**src/rtl/can_tx_scheduler.sv**
```systemverilog
// CAN transmit scheduler: pops a frame from the HPB or TX FIFO, hands it to the BSP and tracks the outcome.
// Define CAN_TX_AUTO_RETX_EN to enable automatic retransmission; otherwise frames are sent single-shot.
module can_tx_scheduler #(
   parameter int unsigned FRAME_W      = 128,
   parameter int unsigned MAX_RETRY    = 8,
   parameter int unsigned SEND_TIMEOUT = 255
) (
   input  logic               i_sys_clk,
   input  logic               i_reset,
   input  logic               i_cen,
   input  logic               i_hpb_full,
   input  logic [FRAME_W-1:0] i_hpb_data,
   output logic               o_hpb_r_en,
   input  logic               i_tx_empty,
   input  logic [FRAME_W-1:0] i_fifo_data,
   output logic               o_fifo_r_en,
   input  logic               i_busy_can,
   input  logic               i_txok,
   input  logic               i_arblst,
   input  logic               i_error,
   input  logic               i_bsoff,
   output logic [FRAME_W-1:0] o_send_data,
   output logic               o_send_en,
   output logic               o_sched_busy,
   output logic               o_src_hpb,
   output logic [3:0]         o_retry_cnt,
   output logic               o_tx_done,
   output logic               o_abort
);

   localparam int unsigned RETRY_W = 4;
   localparam int unsigned TMO_W   = 8;

   typedef enum logic [2:0] {
      ST_IDLE   = 3'd0,
      ST_LOAD   = 3'd1,
      ST_SEND   = 3'd2,
      ST_ACTIVE = 3'd3,
      ST_RETRY  = 3'd4,
      ST_DONE   = 3'd5
   } state_e;

   state_e               state_q, state_d;
   logic [FRAME_W-1:0]   frame_q, frame_d;
   logic [TMO_W-1:0]     tmo_q, tmo_d;
   logic [RETRY_W-1:0]   retry_cnt_q, retry_cnt_d;
   logic                 src_hpb_q, src_hpb_d;
   logic                 hpb_r_en_q, hpb_r_en_d;
   logic                 fifo_r_en_q, fifo_r_en_d;
   logic                 send_en_q, send_en_d;
   logic                 busy_q, busy_d;
   logic                 tx_done_q, tx_done_d;
   logic                 abort_q, abort_d;

   logic                 idle_ok_c;
   logic                 req_c;
   logic                 tmo_hit_c;
   logic                 send_abort_c;
   logic                 retry_abort_c;
   logic                 bsp_fail_c;

   assign idle_ok_c     = i_cen && !i_bsoff && !i_busy_can;
   assign req_c         = i_hpb_full || !i_tx_empty;
   assign tmo_hit_c     = (TMO_W'(tmo_q + TMO_W'(1)) == TMO_W'(SEND_TIMEOUT));
   assign send_abort_c  = !i_cen || i_bsoff || tmo_hit_c;
   assign retry_abort_c = (retry_cnt_q == RETRY_W'(MAX_RETRY)) || !i_cen;
   assign bsp_fail_c    = i_arblst || i_error;

   // State register
   always_ff @(posedge i_sys_clk or posedge i_reset) begin
      if (i_reset) begin
         state_q <= ST_IDLE;
      end else begin
         state_q <= state_d;
      end
   end

   // Next-state logic
   always_comb begin
      state_d = state_q;
      case (state_q)
         ST_IDLE: begin
            if (idle_ok_c && req_c) state_d = ST_LOAD;
         end
         ST_LOAD: begin
            state_d = ST_SEND;
         end
         ST_SEND: begin
            if (send_abort_c)    state_d = ST_IDLE;
            else if (i_busy_can) state_d = ST_ACTIVE;
         end
         ST_ACTIVE: begin
            if (i_bsoff)         state_d = ST_IDLE;
            else if (i_txok)     state_d = ST_DONE;
            else if (bsp_fail_c) begin
`ifdef CAN_TX_AUTO_RETX_EN
               state_d = ST_RETRY;
`else
               state_d = ST_IDLE;
`endif
            end
         end
         ST_RETRY: begin
            if (retry_abort_c)    state_d = ST_IDLE;
            else if (!i_busy_can) state_d = ST_SEND;
         end
         ST_DONE: begin
            state_d = ST_IDLE;
         end
         default: begin
            state_d = ST_IDLE;
         end
      endcase
   end

   // Output and datapath next values; any exit to IDLE other than from DONE is an abort
   always_comb begin
      frame_d     = frame_q;
      tmo_d       = tmo_q;
      retry_cnt_d = retry_cnt_q;
      src_hpb_d   = src_hpb_q;
      hpb_r_en_d  = 1'b0;
      fifo_r_en_d = 1'b0;
      abort_d     = 1'b0;
      send_en_d   = (state_d == ST_SEND);
      tx_done_d   = (state_d == ST_DONE);
      busy_d      = (state_d != ST_IDLE);
      case (state_q)
         ST_IDLE: begin
            if (state_d == ST_LOAD) begin
               src_hpb_d   = i_hpb_full;
               hpb_r_en_d  = i_hpb_full;
               fifo_r_en_d = !i_hpb_full;
               retry_cnt_d = '0;
            end
         end
         ST_LOAD: begin
            frame_d = src_hpb_q ? i_hpb_data : i_fifo_data;
            tmo_d   = '0;
         end
         ST_SEND: begin
            tmo_d = TMO_W'(tmo_q + TMO_W'(1));
            if (state_d == ST_IDLE) abort_d = 1'b1;
         end
         ST_ACTIVE: begin
            if (state_d == ST_IDLE) abort_d = 1'b1;
         end
         ST_RETRY: begin
            if (state_d == ST_IDLE) begin
               abort_d = 1'b1;
            end else if (state_d == ST_SEND) begin
               tmo_d       = '0;
               retry_cnt_d = (retry_cnt_q == '1) ? retry_cnt_q
                                                 : RETRY_W'(retry_cnt_q + RETRY_W'(1));
            end
         end
         default: begin
         end
      endcase
`ifdef CAN_TX_AUTO_RETX_EN
`else
      retry_cnt_d = '0;
`endif
   end

   // Registered outputs and frame copy
   always_ff @(posedge i_sys_clk or posedge i_reset) begin
      if (i_reset) begin
         frame_q     <= '0;
         tmo_q       <= '0;
         retry_cnt_q <= '0;
         src_hpb_q   <= 1'b0;
         hpb_r_en_q  <= 1'b0;
         fifo_r_en_q <= 1'b0;
         send_en_q   <= 1'b0;
         busy_q      <= 1'b0;
         tx_done_q   <= 1'b0;
         abort_q     <= 1'b0;
      end else begin
         frame_q     <= frame_d;
         tmo_q       <= tmo_d;
         retry_cnt_q <= retry_cnt_d;
         src_hpb_q   <= src_hpb_d;
         hpb_r_en_q  <= hpb_r_en_d;
         fifo_r_en_q <= fifo_r_en_d;
         send_en_q   <= send_en_d;
         busy_q      <= busy_d;
         tx_done_q   <= tx_done_d;
         abort_q     <= abort_d;
      end
   end

   assign o_send_data  = frame_q;
   assign o_send_en    = send_en_q;
   assign o_sched_busy = busy_q;
   assign o_src_hpb    = src_hpb_q;
   assign o_retry_cnt  = retry_cnt_q;
   assign o_hpb_r_en   = hpb_r_en_q;
   assign o_fifo_r_en  = fifo_r_en_q;
   assign o_tx_done    = tx_done_q;
   assign o_abort      = abort_q;

endmodule

```
**config.mk**
```make
export PLATFORM = asap7
export DESIGN_NAME = can_tx_scheduler
export DESIGN_NICKNAME = d
export VERILOG_FILES = /design/src/rtl/can_tx_scheduler.sv
export SDC_FILE = /design/constraint.sdc
export NUM_CORES = 1
export LEC_CHECK = 0
export ABC_AREA = 0
export BUFFER_PORTS_ARGS = -buffer_cell BUFx2_ASAP7_75t_R
export CAP_MARGIN = 20
export CORE_MARGIN = 1.5
export CORE_UTILIZATION = 45
export CORNER = WC
export DETAILED_ROUTE_END_ITERATION = 8
export GPL_ROUTABILITY_DRIVEN = 1
export PLACE_DENSITY_LB_ADDON = 0.25
export SETUP_SLACK_MARGIN = 10.0
export SYNTH_ARGS = -nofsm -noshare
export SYNTH_HDL_FRONTEND = slang
export SYNTH_SLANG_ARGS = --single-unit
```
**constraint.sdc**
```tcl
# times in ps, capacitances in fF
create_clock -name i_sys_clk -period 725 [get_ports i_sys_clk]
set_input_delay 72.5 -clock i_sys_clk [delete_from_list [all_inputs] [get_ports i_sys_clk]]
set_output_delay 72.5 -clock i_sys_clk [all_outputs]
set_load 1 [all_outputs]
```
==> impl_metrics.tcl, run 1 <==
set metrics [dict create \
    dp_hpwl_mm 2.62 \
    setup_viol 0 \
    clkPwrFrac_pct 20.8 \
    slew_viol_final 0 \
    setup_tns_ps 0 \
    wl_m2_mm 1.15 \
    n_fill_cell 1474 \
    clkTransAtPathRegs_ps 26 \
    postLayoutCellArea_um2 165 \
    cp_top_family "buffers and inverters" \
    nets 1771 \
    initial_core_util_pct 45.8 \
    power.share.combinational_pct 36.3 \
    area_growth_pct 35.9 \
    clock-sinks 146 \
    ys_ff_latch 146 \
    ys_seq_area_share_pct 45.6 \
    vias 10411 \
    status "finished clean" \
    place.gp.congestion 0.566 \
    tightest_slew_ps 224 \
    core-area_um2 265 \
    fmax_ghz 1.80 \
    critPathKind "flip-flop to flip-flop" \
    worstPathArrival_ps 641 \
    die_x_um 19.4 \
    clk_latency_ps 124 \
    drv_cap 0 \
    layout-drive-gt1-share_pct 42.3 \
    drcViolationCount 0 \
    final_antenna_net_count 0 \
    hold_slack_ps 3.17 \
    min_period_ps 556 \
    cts_tree "done" \
    critPathSlowestCell "DFFASRHQNx1" \
    cts_hold_buf 6 \
    critPathCaptureType "flip-flop" \
    leakagePower_nw 1610 \
    viasPerCell 6.36 \
    syn_avg_cell_area_um2 0.129 \
    fp.dieH_um 19.4 \
    relSlewSlack_pct 29.9 \
    cts_buffer_depth 2 \
    synth_cells 944 \
    dr_wl_m4_um 526 \
    internal_power_uw 515 \
    routed-wl-m3_mm 1.43 \
    fp.dieArea_um2 377 \
    io_pins 405 \
    path_buf_inv 3 \
    wl_mm 3.37 \
    first_pass_iters 4 \
    ys_warn_count 1 \
    grt_start_max_net_pins 87 \
    drt-initial-drc-count 214 \
    post-route-period-util_pct 76.7 \
    crit_path_start_kind "flip-flop" \
    multiInputGateArea_um2 47.9 \
    rsz0062_at_grt "false" \
    hold_path_class "primary input to flip-flop" \
    p_sw_uw 278 \
    crit_required_ps 810 \
    cts_resized 0 \
    p_sw_share_pct 35.0 \
    crit_fanout 57 \
    port_buffers 400 \
    grt_usage_pct 10.4 \
    cpPeakStageDelay_ps 125 \
    cts_buffers 17 \
    yosysUniqueCellTypes 34 \
    powerDensity_nw_per_um2 4820 \
    place_area_um2 156 \
    grt_pass1_wl_mm 5.09 \
    path_cells "INVx2 -> AND3x1 -> BUFx5 -> OA211x2 -> BUFx2 -> AOI21x1" \
    rows 60 \
    power_uw 795 \
    seq_area_um2 55.3 \
    grt_overflow_total 0 \
    peakVddDrop_uv 2670 \
    cts_setup_buffers 0 \
    root_buffer "BUFx4" \
    num_antenna_cells 0 \
    seq_power_share_pct 42.9 \
    grt_pass1_vias 9263 \
    htreeDepth 4 \
    hold_viol 0 \
    netlist_area_um2 121 \
    fin_skew_ps 9.31 \
    wl_per_cell_um 2.06 \
]
==> stage by stage <==
stage / util, % / instances / setup WS [ps]
floorplan: - / 1092 / 318
global placement: 59.0 / 1554 / 231
detailed placement: 59.0 / 1554 / 226
CTS: 61.0 / 1590 / 221
global route: 62.2 / 1636 / 163
finish: 62.2 / 1636 / 169
==> cells in the mapped netlist (all sizes together) <==
master | number | share of area [%]
OR3 | 6 | 0.44
BUF | 70 | 4.6
OAI21 | 2 | 0.19
TIELO | 1 | 0.036
DFFASRHQN | 146 | 46
AO211 | 1 | 0.19
AND4 | 5 | 0.42
AO21 | 3 | 0.22
XOR2 | 1 | 0.13
AND2 | 2 | 0.19
AOI211 | 2 | 0.29
NOR2 | 4 | 0.29
OR2 | 2 | 0.17
NOR3 | 1 | 0.13
AND3 | 4 | 0.29
OA21 | 2 | 0.17
AO32 | 6 | 0.58
NAND2 | 131 | 9.4
AOI21 | 130 | 12
TIEHI | 1 | 0.036
XNOR2 | 4 | 0.54
INV | 281 | 10
OR4 | 3 | 0.25
OR5 | 2 | 0.19
AND5 | 4 | 0.38
OA211 | 130 | 12
==> cell type report <==
type | count | share of cell area (%)
tie cells | 150 | 3.98
well taps | 120 | 2.12
clock buffers | 19 | 2.21
flip-flops and latches | 146 | 33.5
multi-input cells | 445 | 29.1
inverters | 281 | 7.57
clock inverters | 11 | 0.725
repair buffers | 464 | 20.8
==> worst register-to-register path, delay by kind of cell, from the launching register on <==
| kind | cells | stage delay (ps) |
|---|---|---|
| AND/OR/NAND/NOR | 1 | 90 |
| buffers and inverters | 3 | 162 |
| AO/OA/AOI/OAI | 2 | 141 |
| flip-flops | 1 | 125 |
==> final timing paths <==
kind,startpoint,to,slack [ps],depth (start not counted)
hold reg to reg,o_send_data[28],o_send_data[28],83,1
setup reg to reg,state_q[0],o_send_data[117],169,6
setup / recovery,state_q[0],o_send_data[117],169,6
max in group asynchronous,i_reset,o_send_data[86],523,4
min in group asynchronous,i_reset,o_send_data[66],4,3
hold / removal,i_hpb_data[99],o_send_data[99],3,4
==> power by group through the flow <==
stage	Combinational, mW	Sequential (mW)	Clock (mW)
final	0.289	0.341	0.165
after CTS	0.289	0.341	0.167
after global routing	0.309	0.346	0.173
after global placement	0.285	0.343	0
after floorplan	0.175	0.337	0
after detailed placement	0.289	0.344	0
==> registers in the layout, indices dropped and copies added, names as in the netlist <==
register and count:
state_q 3, o_src_hpb 1, o_send_data 128, tmo_q 8, o_send_en 1, o_sched_busy 1, o_hpb_r_en 1, o_abort 1
o_fifo_r_en 1, o_tx_done 1
==> kinds of logic after synthesis <==
logic type      count (synthesis)  synth area share (%)
other cells                     2                0.0721
compound gates                276                  26.6
xor+xnor                        5                 0.673
simple gates                  164                  12.2
flops                         146                  45.6
buf+inv                       351                  14.8
==> per-layer routing <==
metal  GRT usage [%]  part of all wire [%]  vias to the layer above
M7                 0                     0                        -
M6                 0                     0                        0
M5              4.92                   8.0                        0
M4              6.12                    16                      224
M3              18.0                    42                      866
M2              22.8                    34                     5396
M1                 -                     -                     3925
==> placed cells by master, fill, tap and decap left out, types with 4 or more instances in the layout <==
| cell type | instances |
|---|---|
| AOI21x1 | 130 |
| INVx2 | 4 |
| NOR2x1 | 4 |
| BUFx10 | 17 |
| OA211x2 | 130 |
| DFFASRHQNx1 | 146 |
| AND3x1 | 4 |
| TIELOx1 | 4 |
| OR3x1 | 5 |
| NAND2x1 | 131 |
| BUFx2 | 455 |
| TIEHIx1 | 146 |
| AND5x1 | 4 |
| BUFx6f | 4 |
| INVx1 | 275 |
| AND4x1 | 5 |
| INVx3 | 4 |
| AO32x1 | 6 |
Note: power is estimated with default switching activity, not from simulation.
==> run 2, diff against run 1 <==
- clock period: 725 -> 500 ps (I/O delays scaled with it)
==> run 2 against run 1 <==
  * Clock-buffer cell count up 2
  * Sequential cell count unchanged
  * Largest cell class unchanged
  * Sequential power up 45%
  * Hold slack worse by 0.96 ps
  * Cell count up 15%
  * Utilization up 6.9 points
  * Largest power group unchanged
  * Clock power up 48%
  * Combinational power up 56%
  * Critical path type unchanged
  * Worst setup slack worse by 140 ps
==> impl_metrics.tcl, run 2 (synthesis gave the netlist of run 1 again) <==
set metrics [dict create \
    dp_hpwl_mm 2.66 \
    path_buf_inv 3 \
    num_antenna_cells 0 \
    crit_path_start_kind "flip-flop" \
    fin_skew_ps 10.2 \
    rsz0062_at_grt "false" \
    first_pass_iters 6 \
    hold_slack_ps 2.21 \
    viasPerCell 6.18 \
    cts_tree "done" \
    mostFrequentLayoutCell "BUFx2" \
    wl_mm 3.63 \
    cts_buffer_depth 2 \
    place.gp.congestion 0.563 \
    crit_fanout 53 \
    largest_reg_flops 128 \
    area_growth_pct 51.1 \
    post-route-period-util_pct 95.1 \
    post-route-util_pct 69.2 \
    grt_pass1_wl_mm 5.55 \
    clock-sinks 146 \
    cts_resized 0 \
    worstPathArrival_ps 560 \
    critPathCaptureType "flip-flop" \
    fp.dieH_um 19.4 \
    cp_top_family "buffers and inverters" \
    powerDensity_nw_per_um2 6480 \
    htreeDepth 4 \
    fmax_ghz 2.10 \
    leakagePower_nw 1980 \
    layout-drive-gt1-share_pct 50.4 \
    nets 2017 \
    layout_common_cells "BUFx2, INVx1, DFFASRHQNx1, TIEHIx1, NAND2x1" \
    core-area_um2 265 \
    multiInputGateArea_um2 47.9 \
    seq_area_um2 55.3 \
    tightest_slew_ps 231 \
    cts_buffers 17 \
    hold_path_class "primary input to asynchronous set/reset pin" \
    port_buffers 400 \
    grt_pass1_vias 10811 \
    io_pins 405 \
    initial_core_util_pct 45.8 \
    final_antenna_net_count 0 \
    cpPeakStageDelay_ps 114 \
    vias 11646 \
    fp.dieArea_um2 377 \
    setup_viol 0 \
    cts_setup_buffers 0 \
    slew_viol_final 0 \
    hold_viol 0 \
    crit_required_ps 584 \
    drv_cap 0 \
    peakVddDrop_uv 3600 \
    min_period_ps 476 \
    path_cells "INVx6 -> BUFx5 -> NAND2x1 -> OA211x2 -> BUFx2 -> AOI21x1" \
    critPathKind "flip-flop to flip-flop" \
    setup_tns_ps 0 \
    drt-initial-drc-count 266 \
    die_x_um 19.4 \
    critPathSlowestCell "DFFASRHQNx1" \
    relSlewSlack_pct 27.9 \
    clkTransAtPathRegs_ps 24 \
    clk_latency_ps 125 \
    root_buffer "BUFx4" \
    drcViolationCount 0 \
    grt_usage_pct 11.2 \
    status "finished clean" \
    n_fill_cell 1322 \
    grt_start_max_net_pins 85 \
    rows 60 \
    grt_overflow_total 0 \
    wl_per_cell_um 1.93 \
]
## run 2: cell types whose count changed in the layout (fill, tap and decap cells not counted), moves of 2 or more
cell    before  now
BUFx6f       4    2
BUFx3        3    8
BUFx2      455  696
BUFx5        3    6
INVx4        3    1
## run 2: worst min-delay path, cell delays in order
cell and delay [ps]:
BUFx2 23, BUFx2 32, INVx6 65
## run 2: power by group
| part | switching, mW | internal [mW] | total, mW |
|---|---|---|---|
| combinational | 0.222 | 0.227 | 0.451 |
| sequential | 0.0800 | 0.413 | 0.493 |
| clock | 0.111 | 0.135 | 0.245 |
| total | 0.412 | 0.774 | 1.19 |
## run 2: what timing repair did
action | CTS | global route
hold buffers | 266 | 22
setup endpoints to repair | 1 | 0
endpoints found under the hold margin | 215 | 22
## run 2: worst paths after layout
| path | cells past startpoint | slack (ps) | from | endpoint |
|---|---|---|---|---|
| worst max-delay path | 6 | 24 | o_src_hpb | o_send_data[103] |
| worst min-delay path | 3 | 2 | i_reset | o_send_data[66] |
| worst max register to register | 6 | 24 | o_src_hpb | o_send_data[103] |
| worst min register to register | 1 | 82 | o_send_data[94] | o_send_data[94] |
| max in group asynchronous | 4 | 335 | i_reset | o_send_data[25] |
| min in group i_sys_clk | 5 | 5 | i_hpb_data[77] | o_send_data[77] |
## run 2: layout make-up
class	instances	area share, %
Sequential cell	146	30.2
Timing Repair Buffer	710	28.5
Multi-Input combinational cell	445	26.1
Inverter	281	6.81
Tie cell	150	3.58
Clock buffer	21	2.14
Tap cell	120	1.91
Clock inverter	10	0.716
## run 2: metrics by stage
stage | total power [mW] | cells | worst slack (ps) | cell area [um^2]
floorplan | 0.741 | 1092 | 116 | 128
global placement | 0.914 | 1565 | 85.6 | 157
detailed placement | 0.921 | 1565 | 73.7 | 157
CTS | 1.19 | 1861 | 32.8 | 182
global route | 1.23 | 1883 | 16.4 | 183
finish | 1.19 | 1883 | 24.4 | 183
## run 2: per-layer routing
layer / GRT usage, % / vias up / wire [um]
M3: 21.0 / 964 / 1640
M4: 5.73 / 230 / 552
M7: 0 / - / 0
M2: 23.9 / 6035 / 1180
M5: 4.63 / 0 / 254
M1: - / 4417 / -
M6: 0 / 0 / 0
==> run 3, diff against run 2 <==
- CORE_ASPECT_RATIO: default -> 1.4
- CORE_UTILIZATION: 45 -> 35
- PLACE_DENSITY: default -> 0.62
- PLACE_DENSITY_LB_ADDON: 0.25 -> default
==> run 3 against run 2 <==
  * Sequential share of layout area shrank 0.33 points
  * Utilization decreased by 15 points
  * Die area grew 24%
  * Power grew 7.9%
  * Routed wire length is 0.74% lower
  * Sequential power hardly changed
  * Worst setup slack worse by 0.16 ps
  * Sequential cell count stayed put
  * Highest routed layer unchanged
  * Non-clock buffer count shrank 22
  * Fmax barely moved
  * First-iteration DRC count decreased by 23%
==> impl_metrics.tcl, run 3 (synthesis gave the netlist of run 1 again) <==
set metrics [dict create \
    port_buffers 400 \
    vias 11200 \
    grt_pass1_vias 10803 \
    fp.dieH_um 25.0 \
    nets 1995 \
    postLayoutCellArea_um2 185 \
    layout_common_cells "BUFx2, INVx1, DFFASRHQNx1, TIEHIx1, NAND2x1" \
    place_area_um2 159 \
    viasPerCell 5.88 \
    clkTransAtPathRegs_ps 19 \
    cts_tree "done" \
    relSlewSlack_pct 22.6 \
    layout-drive-gt1-share_pct 49.8 \
    initial_core_util_pct 35.3 \
    wl_m2_mm 1.22 \
    first_pass_iters 4 \
    cts_buffer_depth 2 \
    final_cell_count_no_fill 1904 \
    grt_start_max_net_pins 81 \
    fmax_ghz 2.10 \
    cts_buffers 17 \
    dr.max_layer_used "M5" \
    area_growth_pct 52.7 \
    grt_overflow_total 0 \
    crit_path_start_kind "flip-flop" \
    clock-sinks 146 \
    dr_wl_m4_um 485 \
    drt-initial-drc-count 206 \
    cts_setup_buffers 0 \
    fin_skew_ps 9.66 \
    cts_resized 0 \
    drv_cap 0 \
    num_antenna_cells 0 \
    fp.dieArea_um2 469 \
    status "finished clean" \
    largest_reg_flops 128 \
    routed-wl-m3_mm 1.65 \
    setup_viol 0 \
    io_pins 405 \
    tightest_slew_ps 248 \
    place.gp.congestion 0.550 \
    min_period_ps 476 \
    mostFrequentLayoutCell "BUFx2" \
    post-route-util_pct 53.9 \
    rsz0062_at_grt "false" \
    core-area_um2 344 \
    die_x_um 18.7 \
    dp_hpwl_mm 2.74 \
    n_fill_cell 1845 \
    post-route-period-util_pct 95.2 \
    hold_viol 0 \
    critPathKind "flip-flop to output port" \
    place_inst 1609 \
    multiInputGateArea_um2 47.9 \
    drcViolationCount 0 \
    wl_mm 3.60 \
    htreeDepth 4 \
    leakagePower_nw 2020 \
    seq_area_um2 55.3 \
    final_antenna_net_count 0 \
    rows 81 \
    worstReg2RegStart "state_q[2]" \
    root_buffer "BUFx8" \
    startpoint "o_src_hpb" \
    slew_viol_final 0 \
    grt_pass1_wl_mm 5.50 \
    powerDensity_nw_per_um2 6920 \
    hold_path_class "primary input to asynchronous set/reset pin" \
    clk_latency_ps 115 \
    peakVddDrop_uv 4120 \
    setup_tns_ps 0 \
    worstPathArrival_ps 426 \
    wl_per_cell_um 1.89 \
    grt_usage_pct 9.20 \
    crit_fanout 45 \
    critPathCaptureType "output port" \
    crit_required_ps 450 \
]
[run 3: cell count changes in the layout (fill, tap and decap cells not counted), sizes merged]
cell and delta:
CKINVDC -1, BUF -20
[run 3: critical path, cell delays in order (launching register included)]
cell and delay, ps:
DFFASRHQNx1 112, INVx6 68, BUFx6f 69, BUFx2 45
[run 3: cell type report]
type / instances / share of cell area [%]
multi-input combinational: 445 / 25.9
sequential: 146 / 29.9
inverter: 281 / 6.74
clock inverter: 9 / 0.566
clock buffer: 23 / 3.39
tie: 150 / 3.54
tap: 162 / 2.55
timing repair buffer: 688 / 27.5
[run 3: worst paths after layout]
kind,to,cells past startpoint,slack (ps)
max,o_src_hpb,3,24
min in group i_sys_clk,state_q[2],4,8
max reg2reg,o_send_data[13],5,24
min reg2reg,o_send_data[16],1,82
min,o_send_data[37],3,6
max in group asynchronous,o_send_data[42],4,297
[run 3: metal layers]
metal | vias up | track usage (%)
M1 | 4375 | -
M2 | 5823 | 19.0
M3 | 808 | 17.9
M4 | 194 | 4.45
M5 | 0 | 4.00
M6 | 0 | 0
M7 | - | 0
[run 3: timing repair]
action | in CTS | in global routing
hold buffers | 263 | 0
endpoints found under the hold margin | 165 | 0
setup endpoints to repair | 0 | 0
[run 3: stage by stage]
step                hold slack [ps]  setup WS (ps)  power (mW)
floorplan                      50.6            116       0.741
global placement               82.0           91.7       0.921
detailed placement             82.2           88.8       0.925
CTS                            1.57           26.3        1.29
global route                   4.24           12.0        1.34
finish                         5.89           24.2        1.28
[run 3: power breakdown]
group          switching, mW  internal [mW]  total, mW
combinational          0.219          0.228      0.449
sequential            0.0796          0.414      0.494
clock                  0.125          0.215      0.340
total                  0.423          0.857       1.28
